File: config.mk
export PLATFORM = asap7
export DESIGN_NAME = mem_access_ctrl
export DESIGN_NICKNAME = d
export VERILOG_FILES = /design/src/rtl/mem_access_ctrl_pkg.sv /design/src/rtl/mac_wait_counter.sv /design/src/rtl/mem_access_ctrl.sv
export SDC_FILE = /design/constraint.sdc
export NUM_CORES = 1
export LEC_CHECK = 0
export ABC_AREA = 1
export BUFFER_PORTS_ARGS = -buffer_cell BUFx2_ASAP7_75t_R
export CELL_PAD_IN_SITES_DETAIL_PLACEMENT = 0
export CELL_PAD_IN_SITES_GLOBAL_PLACEMENT = 1
export CORE_AREA = 1 1 16.9 17.1
export CORNER = BC
export CTS_BUF_LIST = BUFx16f_ASAP7_75t_R
export DETAILED_ROUTE_END_ITERATION = 7
export DIE_AREA = 0 0 17.9 18.1
export GPL_ROUTABILITY_DRIVEN = 0
export PLACE_DENSITY_LB_ADDON = 0.1
export SETUP_SLACK_MARGIN = 20.0
export SYNTH_ARGS = -nofsm -noshare
export SYNTH_HDL_FRONTEND = slang
export SYNTH_SLANG_ARGS = --single-unit
File: constraint.sdc
# times in ps, capacitances in fF
create_clock -name CLK -period 180 [get_ports CLK]
set_input_delay 27 -clock CLK [delete_from_list [all_inputs] [get_ports CLK]]
set_output_delay 27 -clock CLK [all_outputs]
set_load 2 [all_outputs]
File: src/rtl/mem_access_ctrl_pkg.sv
// mem_access_ctrl_pkg: shared state encodings and constants for the memory access controller
package mem_access_ctrl_pkg;
  localparam int MAC_ADDR_W = 26;
  localparam int MAC_DATA_W = 32;
  localparam int MAC_CNT_W = 8;
  localparam logic MAC_FILL_BIT = 1'b1;
  typedef enum logic [1:0] {
    MAC_IDLE   = 2'd0,
    MAC_ACCESS = 2'd1,
    MAC_DONE   = 2'd2
  } mac_state_t;
endpackage

File: src/rtl/mac_wait_counter.sv
// mac_wait_counter: 8-bit access-cycle counter with minimum-wait and timeout compares
module mac_wait_counter
  import mem_access_ctrl_pkg::*;
#(
  parameter int MIN_WAIT = 1,
  parameter int TIMEOUT  = 15
) (
  input  logic clk,
  input  logic rst_n,
  input  logic clr,
  input  logic en,
  output logic min_met,
  output logic expired
);
  logic [MAC_CNT_W-1:0] cnt;
  // counts ACCESS cycles; the exit at TIMEOUT (<=255) keeps it from wrapping
  always_ff @(posedge clk or negedge rst_n)
    if (!rst_n) cnt <= '0;
    else if (clr) cnt <= '0;
    else if (en) cnt <= cnt + MAC_CNT_W'(1);
  assign min_met = cnt >= MAC_CNT_W'(MIN_WAIT);
  assign expired = cnt == MAC_CNT_W'(TIMEOUT);
endmodule

File: src/rtl/mem_access_ctrl.sv
// mem_access_ctrl: turns READ/WRITE level strobes into a bounded memory access with a READY handshake
module mem_access_ctrl
  import mem_access_ctrl_pkg::*;
#(
  parameter int ADDR_WIDTH = MAC_ADDR_W,
  parameter int DATA_WIDTH = MAC_DATA_W,
  parameter int MIN_WAIT   = 1,
  parameter int TIMEOUT    = 15
) (
  input  logic                  CLK,
  input  logic                  RST,
  input  logic                  READ,
  input  logic                  WRITE,
  input  logic [ADDR_WIDTH-1:0] ADDR,
  input  logic [DATA_WIDTH-1:0] DATA_W,
  output logic [DATA_WIDTH-1:0] DATA_R,
  output logic                  READY,
  output logic                  BUSY,
  output logic                  ERR,
  output logic [ADDR_WIDTH-1:0] MEM_ADDR,
  output logic [DATA_WIDTH-1:0] MEM_WDATA,
  input  logic [DATA_WIDTH-1:0] MEM_RDATA,
  output logic                  MEM_CS,
  output logic                  MEM_WE,
  input  logic                  MEM_ACK
);
  mac_state_t state, state_d;
  logic min_met, expired, ack_ok, finish;
  logic req_one, req_both, req_none;
  assign req_one  = READ ^ WRITE;
  assign req_both = READ & WRITE;
  assign req_none = ~(READ | WRITE);
  assign ack_ok   = MEM_ACK & min_met;
  assign finish   = ack_ok | expired;
  mac_wait_counter #(.MIN_WAIT(MIN_WAIT), .TIMEOUT(TIMEOUT)) u_wait (
    .clk    (CLK),
    .rst_n  (RST),
    .clr    (state == MAC_IDLE),
    .en     (state == MAC_ACCESS),
    .min_met(min_met),
    .expired(expired)
  );
  // next state: completion or timeout both leave ACCESS; release needs both strobes low
  always_comb begin
    state_d = state == MAC_IDLE   ? (req_one ? MAC_ACCESS : req_both ? MAC_DONE : MAC_IDLE) :
              state == MAC_ACCESS ? (finish ? MAC_DONE : MAC_ACCESS) :
              state == MAC_DONE   ? (req_none ? MAC_IDLE : MAC_DONE) : MAC_IDLE;
  end
  // state register
  always_ff @(posedge CLK or negedge RST)
    if (!RST) state <= MAC_IDLE;
    else state <= state_d;
  // datapath; MEM_WE doubles as the latched op, so a read is MEM_WE=0 while in ACCESS
  always_ff @(posedge CLK or negedge RST)
    if (!RST) begin
      DATA_R    <= '0;
      READY     <= 1'b0;
      BUSY      <= 1'b0;
      ERR       <= 1'b0;
      MEM_ADDR  <= '0;
      MEM_WDATA <= '0;
      MEM_CS    <= 1'b0;
      MEM_WE    <= 1'b0;
    end else begin
      if (state == MAC_IDLE && req_one) begin
        MEM_ADDR  <= ADDR;
        MEM_WDATA <= DATA_W;
        MEM_CS    <= 1'b1;
        MEM_WE    <= WRITE;
        BUSY      <= 1'b1;
      end
      if (state == MAC_IDLE && req_both) begin
        READY <= 1'b1;
        ERR   <= 1'b1;
      end
      if (state == MAC_ACCESS && finish) begin
        if (!MEM_WE) DATA_R <= ack_ok ? MEM_RDATA : {DATA_WIDTH{MAC_FILL_BIT}};
        READY  <= 1'b1;
        ERR    <= ~ack_ok;
        MEM_CS <= 1'b0;
        MEM_WE <= 1'b0;
        BUSY   <= 1'b0;
      end
      if (state == MAC_DONE && req_none) begin
        READY <= 1'b0;
        ERR   <= 1'b0;
      end
    end
endmodule
==> run metrics, run 1 <==
status=finished with violations; failing checks=setup timing; max-cap violations=0; layout net count=969; Hold Vio Cnt, Final=0; Pre-antenna DRT Iters=4; RR Startpoint=u_wait.cnt[1]; Mapped Area=74.5 um^2; crit-path max FO=8; Syn Inst Count=519; clock sinks=104; PnR worst setup slack=-6.71 ps; beginning of the worst hold path=MEM_RDATA[15]; sequential power share=30.1%; NetSw=2000 uW; distinct cell type count after synthesis=26; vias=5955; Syn-to-layout area delta=44.4%; Primary FF master, synth=DFFASRHQNx1; hold crit path type=primary input to register; Leak Pwr=0.0548 uW; row count=59; DR iter-0 viols=94; CTS clk-pin slew, worst paths=10 ps; Worst path slowest cell=DFFASRHQNx1; switching share of power=38.0%; proportion of layout cells with a drive suffix above 1=35.5%; Post-route DRC=0; die span in x=17.9 um; highest clock rate=5.36 GHz; Int Pwr=3260 uW; WL final=1.98 mm; Slew headroom=68.5%; Root Driver=BUFx16f; Buf+Inv Stages, Crit Path=2; Slew @ Worst Pin=101 ps; CTS tree=built; first-pass GRT wire length=3.08 mm; Worst Setup SP=u_wait.cnt[1]; Crit path top cell by count=OAI21x1; wl on M2=750 um; Boundary Pins=190; Hold WS=1.66 ps; Syn Area/Cell=0.144 um^2; top cells by area, synth=DFFASRHQNx1 (53%), OAI21x1 (11%), AND3x1 (7.3%); Overflow after GRT=0; final instance area=108 um^2; largest stage delay on the critical path=52 ps; Longest Clk Path Bufs=2; DR WL/cell=1.99 um; CTS Buf Count=9; crit start category=register; combinational share of power=54.2%; Final Setup Violations=35; Clock Skew=3.38 ps; register area=39.4 um^2; ANT nets after route=0; final worst path period share=104%; critical path class=register to register; Core Util, Final=42.7%; Top delay family on crit path=flip-flops; IR Drop Worst-Case VDD=14.0 mV; DR WL M4=207 um; placed wire-length estimate=1.44 mm; Period minus WS final=187 ps; vias in the first global route=5869; unrepaired setup endpoints after global routing=yes; largest net degree at the start of global routing=37; top cell type's share of synthesized area=52.9%; critical-path cell list=NOR2x2 -> NAND2x2 -> NOR2x1 -> OAI21x1 -> BUFx6f -> BUFx6f -> OAI21x1 -> OAI21x1; Clock power frac=15.7%; Initial Utilization=29.6%; Worst-Skew Late Latency=39 ps; # fillers=1363; CP Data Arrival Time=210 ps; DP Area=97.8 um^2; sequential share of the synthesized area=52.9%; area of the core=252 um^2; global router's overall resource usage=7.51%; post-synthesis async set-or-reset flop share=100%; most frequent cells in the layout=BUFx2 (194), INVx1 (105), DFFASRHQNx1 (104), TIEHIx1 (104), OAI21x1 (72); post-DR vias/cell=5.98; number of inserted diodes=0; Port Buffers=189; CP endpoint kind=register; leading area contributor after synthesis=DFFASRHQNx1; pwr dens=48900 nW/um^2; H-Tree Depth=3; fin. max-slew vios=0; DR WL M3=943 um; CP required=203 ps; Yosys warnings=1; Die Y=18.1 um; most common cell after layout, fill and taps aside=BUFx2; die area=324 um^2; Multi-input gate area=27.0 um^2; FF+latch count, synth=104
[area by class of cell]
class / instances / area share [%]
repair inverters: 1 / 0.108
inverters: 110 / 4.66
clock inverters: 6 / 0.420
tie cells: 104 / 4.23
well taps: 118 / 3.20
clock buffers: 9 / 2.68
repair buffers: 273 / 23.0
flip-flops and latches: 104 / 36.6
multi-input cells: 271 / 25.1
[stage by stage]
stage / instances / total power, uW / setup TNS (ps) / worst slack [ps]
3_5_place_dp: 943 / 4060 / -19.5 / -1.88
4_1_cts: 984 / 5210 / -49.8 / -3.02
6_report: 996 / 5260 / -136 / -6.71
2_1_floorplan: 622 / 3330 / -162 / -5.53
5_1_grt: 996 / 5470 / -362 / -12.3
3_3_place_gp: 943 / 4050 / 0 / 1.69
[power by group through the flow]
stage,clock [uW],combinational [uW],sequential [uW]
2_1_floorplan,0,1730,1600
3_3_place_gp,0,2440,1600
3_5_place_dp,0,2450,1610
4_1_cts,836,2790,1590
5_1_grt,865,3000,1600
6_report,827,2850,1580
[metal layers]
layer | vias up | share of wire, % | GRT usage (%)
M7 | - | 0 | 0
M6 | 0 | 0 | 0
M5 | 0 | 4.1 | 2.30
M4 | 103 | 10 | 3.65
M3 | 360 | 48 | 14.8
M2 | 3254 | 38 | 16.2
M1 | 2238 | - | -
[worst min-delay path, stage by stage]
cell	delay (ps)
BUFx2	11
NOR2x1	8
OAI21x1	6
[path summary, 6_finish.rpt]
kind	slack, ps	endpoint	depth (start not counted)
max	-7	DATA_R[26]	8
min	2	DATA_R[15]	3
max reg2reg	-7	DATA_R[26]	8
min reg2reg	45	DATA_R[18]	3
max in group asynchronous	114	MEM_ADDR[19]	2
min in group asynchronous	4	MEM_WDATA[24]	1
[synthesized netlist by cell type (all sizes together), types with 3 or more instances]
master	number
BUF	33
AND2	6
NAND2	10
OA21	3
NAND3	3
AO21	59
DFFASRHQN	104
AND3	62
OAI21	72
AO32	4
NOR2	46
INV	110
[registers in the layout, summed over array words and instances, names as in the netlist]
signal,cells
DATA_R,32
ERR,1
MEM_ADDR,26
MEM_CS,1
MEM_WDATA,32
MEM_WE,1
READY,1
state,2
u_wait.cnt,8
[cells by family (layout without fill, tap and decap cells)]
kind of cell	Yosys count	after routing	share of synthesized area [%]
other	1	104	0.0587
XOR/XNOR	1	1	0.215
buffers and inverters	143	399	11.3
AND/OR/NAND/NOR	129	129	15.8
flip-flops	104	104	52.9
AO/OA/AOI/OAI	141	141	19.7
[what timing repair did]
action                                 CTS  global route
setup buffers                           12             4
pin swaps                               28            38
endpoints found under the hold margin    2             3
gates resized for setup                 54            18
gates cloned                            12             5
setup endpoints to repair               98            98
hold buffers                             2             3
No activity file was read; power rests on OpenSTA's default activity.
==> run 2, diff against run 1 <==
--- a/config.mk
+++ b/config.mk
@@ -15,7 +15,7 @@
 export DETAILED_ROUTE_END_ITERATION = 7
 export DIE_AREA = 0 0 17.9 18.1
 export GPL_ROUTABILITY_DRIVEN = 0
-export PLACE_DENSITY_LB_ADDON = 0.1
+export PLACE_DENSITY_LB_ADDON = 0.05
 export SETUP_SLACK_MARGIN = 20.0
 export SYNTH_ARGS = -nofsm -noshare
 export SYNTH_HDL_FRONTEND = slang
==> constraint.sdc (replaced) <==
# times in ps, capacitances in fF
create_clock -name CLK -period 180 [get_ports CLK]
set_input_delay 27 -clock CLK [delete_from_list [all_inputs] [get_ports CLK]]
set_output_delay 27 -clock CLK [all_outputs]
set_load 0.5 [all_outputs]
==> run metrics, run 2 (synthesized netlist as in run 1, its figures left out) <==
register area=39.4 um^2; Die Y=18.1 um; global router's overall resource usage=7.48%; die span in x=17.9 um; pwr dens=46500 nW/um^2; Multi-input gate area=27.1 um^2; critical path class=register to register; RR Startpoint=u_wait.cnt[1]; Longest Clk Path Bufs=2; highest clock rate=5.37 GHz; DR iter-0 viols=82; Leak Pwr=0.0590 uW; Root Driver=BUFx16f; largest stage delay on the critical path=53 ps; CTS Buf Count=9; dpl cells=939; Slew @ Worst Pin=94.1 ps; Worst-Skew Late Latency=40 ps; Worst path slowest cell=DFFASRHQNx1; Post-Layout Cell Count=1027; DR WL/cell=1.98 um; Reg2Reg Capture Point=DATA_R[24]; top flop regs=DATA_R (32), MEM_WDATA (32), MEM_ADDR (26); clock sinks=104; vias=6008; max-cap violations=0; failing checks=setup timing; Initial Utilization=29.6%; Pre-antenna DRT Iters=4; most common cell after layout, fill and taps aside=BUFx2; wl on M2=763 um; critical-path cell list=NAND2x1 -> NOR2x1 -> AOI21x1 -> OAI21x1 -> INVx2 -> NAND2x2 -> BUFx6f -> OAI21x1; post-DR vias/cell=5.85; row count=59; worst slack, placed=-4.13 ps; reg2reg path depth=8; Crit path top cell by count=OAI21x1; number of inserted diodes=0; proportion of layout cells with a drive suffix above 1=37.8%; first-pass GRT wire length=3.07 mm; DR WL M3=977 um; Period minus WS final=186 ps; crit start category=register; layout net count=999; die area=324 um^2; vias in the first global route=5856; beginning of the worst hold path=MEM_RDATA[26]; CP endpoint kind=register; DR WL M4=197 um; Syn-to-layout area delta=50.0%; Fin Setup TNS=-135 ps; Top Metal Used=M5; CP required=204 ps; ANT nets after route=0; Slew headroom=70.6%; largest net degree at the start of global routing=43; final worst path period share=103%; WL final=2.03 mm; crit-path max FO=8; status=finished with violations; most frequent cells in the layout=BUFx2 (206), INVx1 (105), DFFASRHQNx1 (104), TIEHIx1 (104), OAI21x1 (72); CTS tree=built; PnR worst setup slack=-6.30 ps; fin. max-slew vios=0; Hold Crit Depth=3; Boundary Pins=190; Clock Skew=4.21 ps; area of the core=252 um^2; Overflow after GRT=0; # fillers=1402; placed wire-length estimate=1.45 mm; Final Setup Violations=32; FF-to-FF setup slack=-6 ps; H-Tree Depth=3; CTS clk-pin slew, worst paths=12 ps; IR Drop Worst-Case VDD=11.1 mV; hold crit path type=primary input to register; Hold Vio Cnt, Final=0; Post-route DRC=0; Hold EP=DATA_R[26]; unrepaired setup endpoints after global routing=yes; Port Buffers=189; CP Data Arrival Time=210 ps
==> run 2: through the flow <==
step	hold slack [ps]	util, %	total power (uW)	cell area [um^2]
detailed placement	42.8	38.6	3820	97.4
global placement	42.7	38.6	3810	97.4
CTS	0.0116	42.6	5010	107
finish	2.80	44.4	5200	112
floorplan	10.1	-	3110	79.3
global route	0.564	44.4	5410	112
==> run 2: worst max-delay path by stage <==
| stage | startpoint | to | slack (ps) |
|---|---|---|---|
| after floorplan | u_wait.cnt[4] | MEM_CS | -6 |
| after global placement | u_wait.cnt[1] | DATA_R[3] | -2 |
| after detailed placement | u_wait.cnt[1] | DATA_R[3] | -4 |
| after CTS | u_wait.cnt[0] | DATA_R[7] | -5 |
| after global routing | u_wait.cnt[1] | DATA_R[28] | -12 |
| final | u_wait.cnt[1] | DATA_R[24] | -6 |
==> run 2: report_power, final <==
group | internal [uW] | switching (uW)
clock network | 482 | 380
registers | 1450 | 134
logic | 1430 | 1320
==> run 2: cell type report <==
| type | count | share of cell area (%) |
|---|---|---|
| clock buffers | 9 | 2.58 |
| multi-input cells | 271 | 24.2 |
| well taps | 118 | 3.08 |
| flip-flops and latches | 104 | 35.3 |
| inverters | 110 | 4.49 |
| repair inverters | 2 | 0.196 |
| clock inverters | 7 | 0.965 |
| tie cells | 104 | 4.07 |
| repair buffers | 302 | 25.1 |
==> run 2: critical path, delay by kind of cell, from the launching register on <==
family / cells / cell delay (ps)
AND/OR/NAND/NOR: 3 / 45
buffers and inverters: 2 / 31
AO/OA/AOI/OAI: 3 / 37
flip-flops: 1 / 53
==> run 2: repair_timing <==
item	in CTS	in global routing
gates cloned	10	8
resized for setup	60	26
hold buffers	12	6
endpoints found under the setup margin	99	100
pin swaps	48	43
endpoints found under the hold margin	13	6
setup buffers	13	23
==> run 2: metal layers <==
layer / track usage [%] / vias up
M7: 0 / -
M6: 0 / 0
M5: 2.83 / 0
M4: 3.23 / 97
M3: 14.8 / 366
M2: 15.9 / 3245
M1: - / 2300
